## config.mk

```make
export PLATFORM = asap7
export DESIGN_NAME = adc_multi_ch_capture
export DESIGN_NICKNAME = d
export VERILOG_FILES = /design/src/rtl/adc_capture_pkg.sv /design/src/rtl/adc_sample_fifo.sv /design/src/rtl/adc_multi_ch_capture.sv
export SDC_FILE = /design/constraint.sdc
export NUM_CORES = 1
export LEC_CHECK = 0
export BUFFER_PORTS_ARGS = -buffer_cell BUFx2_ASAP7_75t_R
export CORE_ASPECT_RATIO = 0.9
export CORE_UTILIZATION = 44
export CORNER = BC
export DETAILED_ROUTE_END_ITERATION = 8
export PLACE_DENSITY_LB_ADDON = 0.2
export SLEW_MARGIN = 15
export SYNTH_ARGS = -nofsm -noshare
export SYNTH_HDL_FRONTEND = slang
export SYNTH_SLANG_ARGS = --single-unit
```

## constraint.sdc

```tcl
# times in ps, capacitances in fF
create_clock -name clk -period 660 [get_ports clk]
set_clock_uncertainty 15 [all_clocks]
set_input_delay 132 -clock clk [delete_from_list [all_inputs] [get_ports clk]]
set_output_delay 132 -clock clk [all_outputs]
set_load 10 [all_outputs]
```

## src/rtl/adc_capture_pkg.sv

```systemverilog
// Shared types for the multi-channel ADC capture block.
// Capture FSM states and mode encodings.
package adc_capture_pkg;

  typedef enum logic [1:0] {
    IDLE,
    ARMED,
    CAPTURE,
    DRAIN
  } state_t;

  localparam logic MODE_FREE = 1'b0;
  localparam logic MODE_TRIG = 1'b1;

endpackage

```

## src/rtl/adc_sample_fifo.sv

```systemverilog
// Per-channel synchronous sample FIFO.
// Show-ahead read data; writes while full are ignored.
module adc_sample_fifo #(
  parameter int DATA_WIDTH = 12,
  parameter int FIFO_DEPTH = 16,
  localparam int AW = $clog2(FIFO_DEPTH)
) (
  input  logic                  clk,
  input  logic                  rst,
  input  logic                  wr_en,
  input  logic [DATA_WIDTH-1:0] wr_data,
  input  logic                  rd_en,
  output logic [DATA_WIDTH-1:0] rd_data,
  output logic                  full,
  output logic                  empty,
  output logic [AW:0]           level
);

  logic [DATA_WIDTH-1:0] mem_q [FIFO_DEPTH];
  logic [AW-1:0]         wp_q;
  logic [AW-1:0]         rp_q;
  logic [AW:0]           cnt_q;
  logic                  do_wr;
  logic                  do_rd;

  assign full    = (cnt_q == (AW+1)'(FIFO_DEPTH));
  assign empty   = (cnt_q == '0);
  assign level   = cnt_q;
  assign rd_data = mem_q[rp_q];
  assign do_wr   = wr_en && !full;
  assign do_rd   = rd_en && !empty;

  always_ff @(posedge clk) begin
    if (rst) begin
      wp_q  <= '0;
      rp_q  <= '0;
      cnt_q <= '0;
    end else begin
      if (do_wr) wp_q <= wp_q + 1'b1;
      if (do_rd) rp_q <= rp_q + 1'b1;
      cnt_q <= cnt_q + {{AW{1'b0}}, do_wr}
                     - {{AW{1'b0}}, do_rd};
    end
  end

  always_ff @(posedge clk) begin
    if (do_wr) mem_q[wp_q] <= wr_data;
  end

endmodule

```

## src/rtl/adc_multi_ch_capture.sv

```systemverilog
// Multi-channel ADC capture: averaging, per-channel FIFOs,
// round-robin merge into one tagged ready/valid stream.
module adc_multi_ch_capture
  import adc_capture_pkg::*;
#(
  parameter int NUM_CHANNELS = 4,
  parameter int DATA_WIDTH   = 12,
  parameter int FIFO_DEPTH   = 16,
  parameter int MAX_AVG_LOG2 = 4,
  parameter int CNT_W        = 16,
  localparam int KW   = $clog2(MAX_AVG_LOG2+1),
  localparam int CH_W = (NUM_CHANNELS > 1) ?
                        $clog2(NUM_CHANNELS) : 1
) (
  input  logic                             clk,
  input  logic                             rst,
  input  logic [NUM_CHANNELS-1:0]          cfg_ch_en,
  input  logic                             cfg_mode,
  input  logic [KW-1:0]                    cfg_avg_log2,
  input  logic [CNT_W-1:0]                 cfg_cap_len,
  input  logic                             arm,
  input  logic                             trigger,
  input  logic                             stop,
  input  logic                             in_valid,
  input  logic [NUM_CHANNELS*DATA_WIDTH-1:0] in_data,
  output logic                             out_valid,
  input  logic                             out_ready,
  output logic [DATA_WIDTH-1:0]            out_data,
  output logic [CH_W-1:0]                  out_ch,
  output logic                             out_last,
  output logic                             busy,
  output logic                             done,
  output logic [NUM_CHANNELS-1:0]          overflow
);

  localparam int AW    = $clog2(FIFO_DEPTH);
  localparam int ACC_W = DATA_WIDTH + MAX_AVG_LOG2;
  localparam int NC    = NUM_CHANNELS;

  state_t               state_q, state_d;
  logic [NC-1:0]        en_q;
  logic                 mode_q;
  logic [KW-1:0]        k_q;
  logic [KW-1:0]        k_clamp;
  logic [CNT_W-1:0]     len_q;
  logic [CNT_W-1:0]     frm_q;
  logic [MAX_AVG_LOG2:0] avg_q;
  logic [MAX_AVG_LOG2:0] avg_mask;
  logic [NC-1:0]        ovf_q;
  logic                 done_q;

  logic                 arm_go;
  logic                 degen;
  logic                 accept;
  logic                 complete;
  logic                 last_frm;
  logic [NC-1:0]        wr_req;
  logic [NC-1:0]        full;
  logic [NC-1:0]        empty;
  logic [NC-1:0]        pop;
  logic [NC-1:0]        req;
  logic [NC-1:0]        onehot;
  logic [NC-1:0][DATA_WIDTH-1:0] dout;
  logic [NC-1:0][AW:0]  lvl;

  logic                 load;
  logic                 gnt_vld;
  logic [CH_W-1:0]      gnt;
  logic                 is_last;
  logic [CH_W-1:0]      last_q;
  logic                 out_valid_q;
  logic [DATA_WIDTH-1:0] out_data_q;
  logic [CH_W-1:0]      out_ch_q;
  logic                 out_last_q;

  assign busy     = (state_q != IDLE);
  assign done     = done_q;
  assign overflow = ovf_q;
  assign out_valid = out_valid_q;
  assign out_data  = out_data_q;
  assign out_ch    = out_ch_q;
  assign out_last  = out_last_q;

  assign k_clamp = (cfg_avg_log2 > KW'(MAX_AVG_LOG2)) ?
                   KW'(MAX_AVG_LOG2) : cfg_avg_log2;
  assign avg_mask = ({{MAX_AVG_LOG2{1'b0}}, 1'b1} << k_q)
                    - 1'b1;

  // Empty mask or zero-length triggered capture: nothing to do.
  assign arm_go   = (state_q == IDLE) && arm;
  assign degen    = (en_q == '0) ||
                    ((mode_q == MODE_TRIG) && (len_q == '0));
  assign accept   = in_valid && !degen &&
                    ((state_q == CAPTURE) ||
                     ((state_q == ARMED) && trigger));
  assign complete = (avg_q == avg_mask);
  assign last_frm = (mode_q == MODE_TRIG) && accept && complete &&
                    ((frm_q + CNT_W'(1)) == len_q);
  assign wr_req   = en_q & {NC{accept && complete}};

  for (genvar i = 0; i < NC; i++) begin : g_ch
    logic [ACC_W-1:0]      acc_q;
    logic [ACC_W-1:0]      sum;
    logic [DATA_WIDTH-1:0] res;

    assign sum = acc_q +
                 ACC_W'(in_data[i*DATA_WIDTH +: DATA_WIDTH]);
    assign res = DATA_WIDTH'(sum >> k_q);

    always_ff @(posedge clk) begin
      if (rst) acc_q <= '0;
      else if (arm_go) acc_q <= '0;
      else if (accept) acc_q <= complete ? '0 : sum;
    end

    adc_sample_fifo #(
      .DATA_WIDTH(DATA_WIDTH),
      .FIFO_DEPTH(FIFO_DEPTH)
    ) u_fifo (
      .clk    (clk),
      .rst    (rst),
      .wr_en  (wr_req[i]),
      .wr_data(res),
      .rd_en  (pop[i]),
      .rd_data(dout[i]),
      .full   (full[i]),
      .empty  (empty[i]),
      .level  (lvl[i])
    );
  end

  always_comb begin
    state_d = state_q;
    unique case (state_q)
      IDLE:
        if (arm)
          state_d = (cfg_mode == MODE_TRIG) ? ARMED : CAPTURE;
      ARMED:
        if (degen) state_d = DRAIN;
        else if (trigger) state_d = last_frm ? DRAIN : CAPTURE;
      CAPTURE:
        if (degen || last_frm ||
            ((mode_q == MODE_FREE) && stop))
          state_d = DRAIN;
      DRAIN:
        if ((&empty) && !out_valid_q) state_d = IDLE;
      default: state_d = IDLE;
    endcase
  end

  always_ff @(posedge clk) begin
    if (rst) begin
      state_q <= IDLE;
      en_q    <= '0;
      mode_q  <= MODE_FREE;
      k_q     <= '0;
      len_q   <= '0;
      frm_q   <= '0;
      avg_q   <= '0;
      ovf_q   <= '0;
      done_q  <= 1'b0;
    end else begin
      state_q <= state_d;
      done_q  <= (state_q == DRAIN) && (state_d == IDLE);
      if (arm_go) begin
        en_q   <= cfg_ch_en;
        mode_q <= cfg_mode;
        k_q    <= k_clamp;
        len_q  <= cfg_cap_len;
        frm_q  <= '0;
        avg_q  <= '0;
        ovf_q  <= '0;
      end else begin
        if (accept) avg_q <= complete ? '0 : avg_q + 1'b1;
        if (accept && complete) frm_q <= frm_q + 1'b1;
        ovf_q <= ovf_q | (wr_req & full);
      end
    end
  end

  // Round-robin search starts one past the last granted channel.
  always_comb begin
    req     = en_q & ~empty;
    gnt_vld = 1'b0;
    gnt     = last_q;
    for (int off = 1; off <= NC; off++) begin
      if (!gnt_vld && req[(int'(last_q) + off) % NC]) begin
        gnt_vld = 1'b1;
        gnt     = CH_W'((int'(last_q) + off) % NC);
      end
    end
  end

  assign load   = !out_valid_q || out_ready;
  assign onehot = NC'(1) << gnt;
  assign pop    = {NC{load && gnt_vld}} & onehot;
  assign is_last = (state_d == DRAIN) && (wr_req == '0) &&
                   (~empty == onehot) &&
                   (lvl[gnt] == (AW+1)'(1));

  always_ff @(posedge clk) begin
    if (rst) begin
      out_valid_q <= 1'b0;
      out_data_q  <= '0;
      out_ch_q    <= '0;
      out_last_q  <= 1'b0;
      last_q      <= CH_W'(NC-1);
    end else begin
      if (arm_go) last_q <= CH_W'(NC-1);
      if (load && gnt_vld) begin
        out_valid_q <= 1'b1;
        out_data_q  <= dout[gnt];
        out_ch_q    <= gnt;
        out_last_q  <= is_last;
        last_q      <= gnt;
      end else if (out_ready) begin
        out_valid_q <= 1'b0;
        out_last_q  <= 1'b0;
      end
    end
  end

endmodule

```

==> metrics.md, run 1 <==
| Metric | Value |
|---|---|
| Outcome | finished clean |
| # hold bufs at CTS | 0 |
| Relative slew slack | 0.2383 |
| Most common flop cell mapped by yosys | DFFHQNx1 |
| Critical Path AT | 564 ps |
| Worst setup path start | k_q[1] |
| Buffers on Ports | 100 |
| Synth warnings | 1 |
| Total gr overflow | 0 |
| DRT Wirelength | 17620 um |
| Cell area after synthesis | 765.1 sq um |
| Vias | 52680 |
| Critical Path, Cell by Cell | BUFx3 > NOR2x1 > AOI21x1 > OR3x1 > AO32x1 > OR4x1 > OR3x1 > OR3x1 > AND2x2 > AO21x1 > OAI21x1 |
| 1st-iter DRT viols | around 1000 |
| Initial Utilization | 0.4421 |
| CP max stage delay | around 82 ps |
| Multi-input combinational cell area | 418.0 sq um |
| Async SR Flop Fraction | 0 |
| CP Launch Type | register |
| Mapped Nets | 6329 |
| Worst R2R Start | k_q[1] |
| Vias in the first global route | 44767 |
| CP delay by family, top | simple AND/OR/NAND/NOR gates |
| Worst skew pair latency | about 80 ps |
| Critical path type | register to register |
| Crit end category | register |
| Post-Syn Instances | 6233 |
| Unrepaired setup endpoints after global routing | false |
| Worst IR drop on VDD | 3193 uV |
| Share of cells above drive strength 1 | 0.3349 |
| Worst Path Max Fanout | 26 |
| Post-layout min period | 516.1 ps |
| Final nets | 6036 |
| Routed Antenna Nets | 0 |
| Final setup violating endpoints | 0 |
| Hold Path Class | register to register |
| Die width | 45.95 um |
| DP Wirelength | 11690 um |
| DR vias/cell | 8.301 |
| First-pass GRT wire length | about 26000 um |
| DRC viols | 0 |
| Pleak | 565.8 nW |
| Clock-pin slew on the worst setup and hold paths | 15 ps |
| Share of the synthesized area in the top cell type | 0.3697 |
| MaxCap Viol Count | 0 |
| Worst-Margin Slew | 243.7 ps |
| Data required, critical path | roughly 710 ps |
| Setup Buffers After CTS | 0 |
| Area leader, netlist | DFFHQNx1 |
| CTS tree | built |
| TritonRoute pass-1 iters | 4 |
| Top Ports | ~100 |
| GP Congestion | between 0.5 and 0.6 |
| WL per Instance | 2.776 um |
| Rows | around 150 |
| Chip height | 41.56 um |
| Die area | 1910 sq um |
| Tcrit/Tclk final | 0.7820 |
| Sequential share of the synthesized area | 0.3697 |
| Cts repair resizes | 0 |
| CTS Buf Count | 51 |
| Crit-path most repeated cell | OR3x1 |
| Yosys reg bits | between 900 and 1000 |
| Storage element area | 283.0 sq um |
| Clock Sinks | 970 |
| Filler cell count | 8644 |
| Fin Setup TNS | 0 ps |
| Min Hold Slack | approximately 22 ps |
| Pin count of the biggest net entering global routing | 96 |
| H-tree levels | 2 |
| CP bufs+invs | 1 |
| Slowest cell on the critical path | OR3x1 |
| Root buffer cell | BUFx16f |
| Final Max Slew Viols | 0 |
| Total GRT Usage | 0.1075 |
| Syn Area/Cell | 0.1227 sq um |
| Hold path startpoint | overflow[2] |
| Clk buf depth | 3 |
| Top post-synthesis cells by area | DFFHQNx1 (37%), NAND2x1 (12%), OA21x2 (8.3%), OA211x2 (7.4%), BUFx2 (3.7%) |
| Final hold vios | 0 |
| Synth cell types | 46 |
| Cell Pwr Density | between 7000 and 8000 nW/um^2 |
| Commonest non-fill, non-tap cell in the layout | NAND2x1 |
| Area growth from synthesis to layout | 1.944% |
| Antenna diodes | 0 |
| Most frequent cells in the layout | NAND2x1 (1035), DFFHQNx1 (963), OA21x2 (625) |
| F_max | approximately 1.9 GHz |
| Core area | 1731 sq um |
==> per-stage QoR <==
step / utilization / instances / total power [W] / cell area (sq um) / setup slack, ps
after floorplan: - / 6233 / 0.003647 / 765.1 / 137.6
after global placement: 0.4332 / 6253 / 0.003832 / 749.6 / 87.94
after detailed placement: 0.4332 / 6253 / 0.003834 / 749.6 / 83.34
after CTS: 0.4507 / 6346 / 0.005915 / 779.9 / 148.8
after global routing: 0.4507 / 6346 / 0.006031 / 779.9 / 131.6
final: 0.4507 / 6346 / 0.005892 / 779.9 / 143.9
==> registers in the layout, indices dropped and copies added (netlist names), named ones only <==
name,count
g_ch.acc_q,64
out_ch,2
g_ch.u_fifo.wp_q,16
out_data,12
avg_q,5
g_ch.u_fifo.level,20
k_q,3
last_q,2
state_q,2
done,1
g_ch.u_fifo.mem_q,768
en_q,4
overflow,4
mode_q,1
g_ch.u_fifo.rp_q,16
frm_q,16
out_last,1
len_q,16
out_valid,1
==> layout make-up <==
cell class | instances | area share
multi-input combinational | 4172 | 0.5359
clock buffer | 78 | 0.03600
timing repair buffer | 141 | 0.01462
clock inverter | 15 | 0.002860
inverter | 604 | 0.03402
sequential | 970 | 0.3629
tap | 366 | 0.01368
==> kinds of logic (layout without fill, tap and decap cells) <==
logic type,Yosys count,in the layout,synth area share
xor+xnor,135,135,0.02836
compound gates,1710,1710,0.2435
fa+ha+maj,43,43,0.008995
flops,970,970,0.3697
simple gates,2284,2284,0.2654
buf+inv,1091,838,0.08400
==> metal layers <==
metal  wire (um)  GRT usage
M2          7922     0.2849
M3          8078     0.2071
M4          1377    0.02043
M5           237    0.01152
M6             1          0
M7             0          0
==> worst register-to-register path, delay by kind of cell (launching register included) <==
family / cells / stage delay [ps]
simple gates: 6 / 283
compound gates: 4 / 81
flops: 1 / 77
buf+inv: 1 / 48
==> path summary, 6_finish.rpt <==
check                                                   end  slack (ps)  cells after the start
worst max-delay path            g_ch[0].u_fifo.mem_q[14][8]         144                     11
worst min-delay path                            overflow[2]          22                      1
worst max register to register  g_ch[0].u_fifo.mem_q[14][8]         144                     11
worst min register to register                  overflow[2]          22                      1
==> synthesized netlist by cell type, drive strengths merged (2+ instances only) <==
library cell,instances
AO22,67
AO32,17
INV,604
FA,17
OA31,7
NOR3,9
AO21,335
AND4,23
BUF,487
OR4,41
AOI221,3
AOI22,9
AO221,12
AO211,9
OA22,9
AOI211,13
XOR2,34
OA21,625
NAND2,1035
OR3,314
AND3,193
XNOR2,101
AO222,2
OR5,6
NOR2,202
AOI21,41
OR2,121
AND2,317
OA222,3
OA211,483
NAND3,9
AND5,14
OAI22,18
DFFHQN,970
MAJ,26
OAI21,55
==> power by group <==
part	internal (W)	total (W)	switching (W)
Clock	0.00129	0.00213	0.000844
Combinational	0.000569	0.00129	0.000717
Sequential	0.00237	0.00247	0.000106
Total	0.00422	0.00589	0.00167
No activity file was read; power rests on OpenSTA's default activity.
==> run 2, diff against run 1 <==
--- a/config.mk
+++ b/config.mk
@@ -5,6 +5,7 @@
 export SDC_FILE = /design/constraint.sdc
 export NUM_CORES = 1
 export LEC_CHECK = 0
+export ABC_AREA = 1
 export BUFFER_PORTS_ARGS = -buffer_cell BUFx2_ASAP7_75t_R
 export CORE_ASPECT_RATIO = 0.9
 export CORE_UTILIZATION = 44
==> constraint.sdc (replaced) <==
# times in ps, capacitances in fF
create_clock -name clk -period 540 [get_ports clk]
set_clock_uncertainty 15 [all_clocks]
set_input_delay 108 -clock clk [delete_from_list [all_inputs] [get_ports clk]]
set_output_delay 108 -clock clk [all_outputs]
set_load 10 [all_outputs]
==> run 2 against run 1 <==
Via count decreased by 2.7%. Final cell count decreased by 4.6%. Die area decreased by 2.5%. Utilization increased by 0.54 points. Hold slack got worse by 2.7 ps. Sequential cell count unchanged. First-iteration DRC count increased by 3.3%. Synthesized cell count decreased by 6.7%. Clock-buffer cell count increased by 3. Critical path type unchanged. Largest power group is now combinational cells.
==> metrics.md, run 2 <==
| Metric | Value |
|---|---|
| Outcome | finished clean |
| Vias | 51237 (-2.7%) |
| Largest Register | g_ch.u_fifo.mem_q |
| Synth cell types | 49 (+6.5%) |
| Total GRT Usage | 0.1125 (+0.004935) |
| Total gr overflow | 0 (unchanged) |
| Critical Path, Cell by Cell | NAND2x2 > NOR2x2 > XOR2x1 > AND3x1 > AND2x4 > NAND2x2 > NOR2x2 > NAND2x2 > INVx2 > AND3x1 > NAND2x1 > INVx1 > NOR2x1 > AO21x1 |
| Post-Syn Instances | 5816 (-6.7%) |
| Die width | 45.37 um (-1.3%) |
| GP Congestion | 0.5835 (+1.8%) |
| F_max | 2.130 GHz (+10%) |
| Tcrit/Tclk final | 0.8693 (+0.08727) |
| Area leader, netlist | DFFHQNx1 |
| Final setup violating endpoints | 0 (unchanged) |
| Cell Pwr Density | 12770 nW/um^2 (+69%) |
| Die area | 1862 sq um (-2.5%) |
| Critical path type | register to register |
| 1st-iter DRT viols | 1073 (+3.3%) |
| Antenna diodes | 0 (unchanged) |
| Critical Path AT | 517 ps (-47 ps) |
| CP max stage delay | 69 ps (-14 ps) |
| Routed Antenna Nets | 0 (unchanged) |
| MaxCap Viol Count | 0 (unchanged) |
| Worst setup path start | k_q[2] |
| Final hold vios | 0 (unchanged) |
| Worst Path Max Fanout | 14 (-46%) |
| Yosys reg bits | 970 (unchanged) |
| First-pass GRT wire length | 26440 um (+1.7%) |
| Area growth from synthesis to layout | 3.082% |
| Most frequent cell after synthesis | AO21x1 |
| Async SR Flop Fraction | 0 (unchanged) |
| Top post-synthesis cells by count | AO21x1 (1263), DFFHQNx1 (970), AND2x2 (654), AOI21x1 (551), OAI21x1 (424) |
| Relative slew slack | 0.2378 (-0.0005570) |
| Top post-synthesis cells by area | DFFHQNx1 (38%), AO21x1 (15%), AOI21x1 (8.6%), AND2x2 (7.7%), OAI21x1 (6.6%) |
| Most common flop cell mapped by yosys | DFFHQNx1 |
| Clock Sinks | 970 (unchanged) |
| Most frequent cells in the layout | AO21x1 (1263), DFFHQNx1 (965), AND2x2 (654) |
| Final Max Slew Viols | 0 (unchanged) |
| Sequential share of the synthesized area | 0.3797 (+0.009985) |
| Final nets | 5748 (-4.8%) |
| Pleak | 542.4 nW (-4.1%) |
| DRC viols | 0 (unchanged) |
| WL per Instance | 2.966 um (+6.8%) |
| Worst skew pair latency | 79 ps (about the same) |
| Setup Buffers After CTS | 0 (unchanged) |
| Root buffer cell | BUFx16f |
| Clock-pin slew on the worst setup and hold paths | 14 ps (about the same) |
| Clk buf depth | 3 (unchanged) |
| Hold Path Class | register to register |
| Fin Setup TNS | 0 ps (unchanged) |
| TritonRoute pass-1 iters | 4 (unchanged) |
| Pin count of the biggest net entering global routing | 95 (-1.0%) |
| Vias in the first global route | 44275 (-1.1%) |
| Post-layout min period | 469.4 ps (-46.71 ps) |
| Chip height | 41.04 um (-1.3%) |
| Slowest cell on the critical path | INVx1 |
| CP Launch Type | register |
| Final cell count without fillers | 6054 (-4.6%) |
| Largest register FFs | 768 (unchanged) |
| Final Power | 0.009805 W (+66%) |
| Core area | 1684 sq um (-2.7%) |
| CTS Buf Count | 51 (unchanged) |
| Hold path startpoint | g_ch[2].u_fifo.mem_q[7][10] |
| Top Ports | 101 (unchanged) |
| Cell area after synthesis | 745.0 sq um (-2.6%) |
| Rows | 144 (-1.4%) |
| DRT Wirelength | 17950 um (+1.9%) |
| Syn Area/Cell | 0.1281 sq um (+4.4%) |
| DP Wirelength | 12150 um (+4.0%) |
| Crit end category | register |
| Synth warnings | 1 (unchanged) |
| Buffers on Ports | 100 (unchanged) |
| Placed Cells | 5959 (-4.7%) |
| Mapped Nets | 5912 (-6.6%) |
| Share of cells above drive strength 1 | 0.2377 (-0.09729) |
| Worst R2R Start | k_q[2] |
| # hold bufs at CTS | 0 (unchanged) |
| Worst-Margin Slew | 243.9 ps (+0.1782 ps) |
| Cts repair resizes | 0 (unchanged) |
| Share of the synthesized area in the top cell type | 0.3797 (+0.009985) |
| CTS tree | built |
| Unrepaired setup endpoints after global routing | false |
| Commonest non-fill, non-tap cell in the layout | AO21x1 |
| Initial Utilization | 0.4424 (about the same) |
| DR vias/cell | 8.463 (+2.0%) |
| Data required, critical path | 588 ps (-121 ps) |
| Worst IR drop on VDD | 6732 uV (+110%) |
| Crit-path most repeated cell | NAND2x2 |
| H-tree levels | 2 (unchanged) |
run 2: stage by stage:
stage | setup WS [ps] | util | cell area (sq um) | hold WS [ps]
finish | 70.59 | 0.4561 | 767.9 | 19.55
global route | 49.23 | 0.4561 | 767.9 | 20.09
CTS | 64.09 | 0.4559 | 767.7 | 14.07
detailed placement | 45.42 | 0.4389 | 739.0 | 19.47
global placement | 47.38 | 0.4386 | 738.5 | 19.21
floorplan | 84.45 | - | 745.0 | 18.30
run 2: layout make-up:
type	instances	area, sq um
flip-flops and latches	970	282.9
well taps	361	10.53
inverters	363	17.36
clock buffers	81	27.16
multi-input cells	4054	409.6
repair buffers	212	18.75
clock inverters	13	1.575
fillers	8347	915.9
run 2: logic make-up after synthesis:
family / share of synthesized area
AO/OA/AOI/OAI: 0.3509
AND/OR/NAND/NOR: 0.1698
adder cells (fa/ha/maj): 0.006596
XOR/XNOR: 0.02245
buffers and inverters: 0.07054
flip-flops: 0.3797
run 2: where the power goes:
group / switching (W) / internal [W] / leakage, nW / total [W]
Combinational: 0.00248 / 0.00165 / 385 / 0.00413
Sequential: 0.000157 / 0.00298 / 129 / 0.00314
Clock: 0.00102 / 0.00151 / 28.8 / 0.00253
Total: 0.00366 / 0.00614 / 542 / 0.00980
run 2: critical path: cells and delay by family, from the launching register on:
kind / cells / cell delay, ps
AO/OA/AOI/OAI: 1 / 14
XOR/XNOR: 1 / 21
buffers and inverters: 2 / 92
flip-flops: 1 / 67
AND/OR/NAND/NOR: 10 / 227
run 2: path summary, 6_finish.rpt:
path,to,slack (ps),cells past startpoint
max,g_ch[3].u_fifo.mem_q[10][0],71,14
min,g_ch[2].u_fifo.mem_q[7][10],20,1
max reg2reg,g_ch[3].u_fifo.mem_q[10][0],71,14
min reg2reg,g_ch[2].u_fifo.mem_q[7][10],20,1
run 2: layer usage:
metal	wire length (um)	vias up	part of all wire	track usage
M5	318	0	0.018	0.01482
M7	0	-	0	0
M1	-	19337	-	-
M2	7843	29238	0.44	0.2971
M3	8325	2471	0.46	0.2181
M6	0	0	0	0
M4	1466	191	0.082	0.01772
==> run 3, diff against run 2 <==
--- a/config.mk
+++ b/config.mk
@@ -8,10 +8,11 @@
 export ABC_AREA = 1
 export BUFFER_PORTS_ARGS = -buffer_cell BUFx2_ASAP7_75t_R
 export CORE_ASPECT_RATIO = 0.9
-export CORE_UTILIZATION = 44
+export CORE_UTILIZATION = 50
 export CORNER = BC
 export DETAILED_ROUTE_END_ITERATION = 8
 export PLACE_DENSITY_LB_ADDON = 0.2
+export RECOVER_POWER = 25
 export SLEW_MARGIN = 15
 export SYNTH_ARGS = -nofsm -noshare
 export SYNTH_HDL_FRONTEND = slang
==> run 3 against run 2 <==
Global-route usage is 1.0 points higher. Critical path depth shrank 2. Sequential cell count stayed put. Critical path type unchanged. Sequential share of layout area up 0.33 points. Die area down 11%. Clock power decreased by 9.9%. Setup slack got worse by 37 ps. Utilization increased by 5.8 points. The flow now finishes with violations (slew limit). Sequential power about the same. Wire length fell by 3.7%. Non-clock buffer count down 8. Maximum frequency fell by 7.4%.
==> metrics.md, run 3 (synthesis gave the netlist of run 2 again) <==
| Metric | Value |
|---|---|
| Rows | 135 (-6.3%) |
| Cts repair resizes | 0 (unchanged) |
| Fin Setup TNS | 0 ps (unchanged) |
| Worst IR drop on VDD | 5494 uV (-18%) |
| Setup Buffers After CTS | 0 (unchanged) |
| Initial Utilization | 0.5033 (+0.06087) |
| Pleak | 535.0 nW (-1.4%) |
| Chip height | 38.62 um (-5.9%) |
| Clk buf depth | 3 (unchanged) |
| 1st-iter DRT viols | 1181 (+10%) |
| Crit end category | register |
| Antenna diodes | 0 (unchanged) |
| WL per Instance | 2.868 um (-3.3%) |
| Sw Share | 0.3844 (+0.01091) |
| Unrepaired setup endpoints after global routing | false |
| Clock Sinks | 970 (unchanged) |
| Post-layout min period | 506.8 ps (+37.34 ps) |
| Final setup violating endpoints | 0 (unchanged) |
| Cell internal pwr | 0.005850 W (-4.8%) |
| Final nets | 5740 (-0.14%) |
| GP Congestion | 0.6430 (+10%) |
| Worst reg2reg path depth | 12 (-2) |
| Routed Antenna Nets | 0 (unchanged) |
| TritonRoute pass-1 iters | 4 (unchanged) |
| DRT Wirelength | 17280 um (-3.7%) |
| Sequential Power Share | 0.330 (+0.010) |
| Die area | 1648 sq um (-11%) |
| Hold Crit Depth | 2 (+1) |
| Largest register FFs | 768 (unchanged) |
| Critical Path AT | 560 ps (+43 ps) |
| CTS Buf Count | 51 (unchanged) |
| Combinational power share | 0.431 (+0.009) |
| Vias in the first global route | 44548 (+0.62%) |
| Hold Path Class | input pin to register |
| Pin count of the biggest net entering global routing | 95 (unchanged) |
| Final Max Slew Viols | 13 (+13) |
| Data required, critical path | 594 ps (+6 ps) |
| Buffers on Ports | 100 (unchanged) |
| Setup slack, reg-to-reg | 33 ps (-37 ps) |
| Outcome | complete, but fails checks |
| Die width | 42.69 um (-5.9%) |
| Largest Register | g_ch.u_fifo.mem_q |
| Root buffer cell | BUFx8 |
| Hold path startpoint | cfg_cap_len[14] |
| Worst R2R Start | k_q[2] |
| Share of cells above drive strength 1 | 0.2326 (-0.005024) |
| Commonest non-fill, non-tap cell in the layout | AO21x1 |
| Cell Pwr Density | 12480 nW/um^2 (-2.2%) |
| Filler cell count | 7453 (-11%) |
| Total gr overflow | 0 (unchanged) |
| Min Hold Slack | 18.76 ps (-0.7834 ps) |
| Worst-Margin Slew | 326.8 ps (+82.85 ps) |
| MaxCap Viol Count | 0 (unchanged) |
| R2r endpoint | g_ch[1].u_fifo.mem_q[12][3] |
| # hold bufs at CTS | 0 (unchanged) |
| Worst skew pair latency | 87 ps (+8 ps) |
| Core area | 1480 sq um (-12%) |
| CTS tree | built |
| Hold worst-path end | len_q[14] |
| H-tree levels | 2 (unchanged) |
| Final hold vios | 0 (unchanged) |
| Clock-pin slew on the worst setup and hold paths | 18 ps (+4 ps) |
| Pre-CTS setup slack | 42.43 ps (-2.986 ps) |
| Clk pwr share | 0.240 (-0.018) |
| DR vias/cell | 8.513 (+0.58%) |
| Area growth from synthesis to layout | 2.174% |
| Critical path type | register to register |
| First-pass GRT wire length | 25780 um (-2.5%) |
| DP Wirelength | 11730 um (-3.5%) |
| Sw Pwr | 0.003652 W (-0.25%) |
| Failing checks | slew limit |
| Total GRT Usage | 0.1229 (+0.01043) |
| F_max | 1.973 GHz (-7.4%) |
| Worst Path Max Fanout | 51 (+37) |
| Top Ports | 101 (unchanged) |
| DRC viols | 0 (unchanged) |
| Tcrit/Tclk final | 0.9384 (+0.06915) |
| Vias | 51288 (+0.10%) |
| Final Power | 0.009503 W (-3.1%) |
| Relative slew slack | -0.02115 (-0.2589) |
| Final worst slack | 33.24 ps (-37.34 ps) |
| CP Launch Type | register |
| Most frequent cells in the layout | AO21x1 (1263), DFFHQNx1 (965), AND2x2 (659) |
## run 3: cell types whose count changed in the layout (fill, tap and decap cells not counted), sizes merged
cell / delta
CKINVDC: +1
BUF: -10
INV: +3
## run 3: how the worst max path moves through the flow
stage	startpoint	endpoint	slack [ps]	cells past startpoint
floorplan	in_data[12]	g_ch[1].u_fifo.mem_q[0][9]	84	20
global placement	in_data[0]	g_ch[0].u_fifo.mem_q[0][9]	43	19
detailed placement	in_data[0]	g_ch[0].u_fifo.mem_q[1][9]	42	19
CTS	k_q[2]	g_ch[0].u_fifo.mem_q[15][10]	58	12
global route	k_q[2]	g_ch[2].u_fifo.mem_q[2][11]	20	14
finish	k_q[2]	g_ch[1].u_fifo.mem_q[12][3]	33	12
## run 3: power groups by stage
stage | clock, W | sequential [W] | combinational [W]
4_1_cts | 0.00229 | 0.00314 | 0.00410
5_1_grt | 0.00237 | 0.00314 | 0.00423
2_1_floorplan | 0 | 0.00318 | 0.00357
3_3_place_gp | 0 | 0.00323 | 0.00408
3_5_place_dp | 0 | 0.00323 | 0.00409
6_report | 0.00228 | 0.00313 | 0.00409
## run 3: worst max-delay path, cell delays in order (launching register included)
cell      delay (ps)
DFFHQNx1          67
NAND2x1           36
NOR2x1            35
XOR2x1            15
AND3x1            21
AND2x4            17
NAND2x2           20
NOR2x2            16
AND2x2            32
AND3x1            28
BUFx3             36
NAND2x1           75
OAI21x1           24
## run 3: layout make-up
cell class              instances  area [sq um]  area share
inverters                     363         17.12     0.02249
multi-input cells            4054         408.6      0.5368
repair buffers                204         17.36     0.02281
clock buffers                  79         23.23     0.03051
well taps                     338         9.856     0.01295
flip-flops and latches        970         282.9      0.3717
clock inverters                17         2.056    0.002701
## run 3: metal layers
layer,track usage,up-vias,wire length (um)
M1,-,19323,-
M2,0.3170,28998,7148
M3,0.2412,2741,8135
M4,0.02604,216,1685
M5,0.01504,8,290
M6,0.0007120,2,15
M7,0,-,6
## run 3: metrics by stage
stage / cells / cell area, sq um / utilization
floorplan: 5816 / 745.0 / -
global placement: 5925 / 736.5 / 0.4976
detailed placement: 5927 / 736.8 / 0.4978
CTS: 6023 / 762.1 / 0.5149
global route: 6025 / 761.1 / 0.5142
finish: 6025 / 761.1 / 0.5142
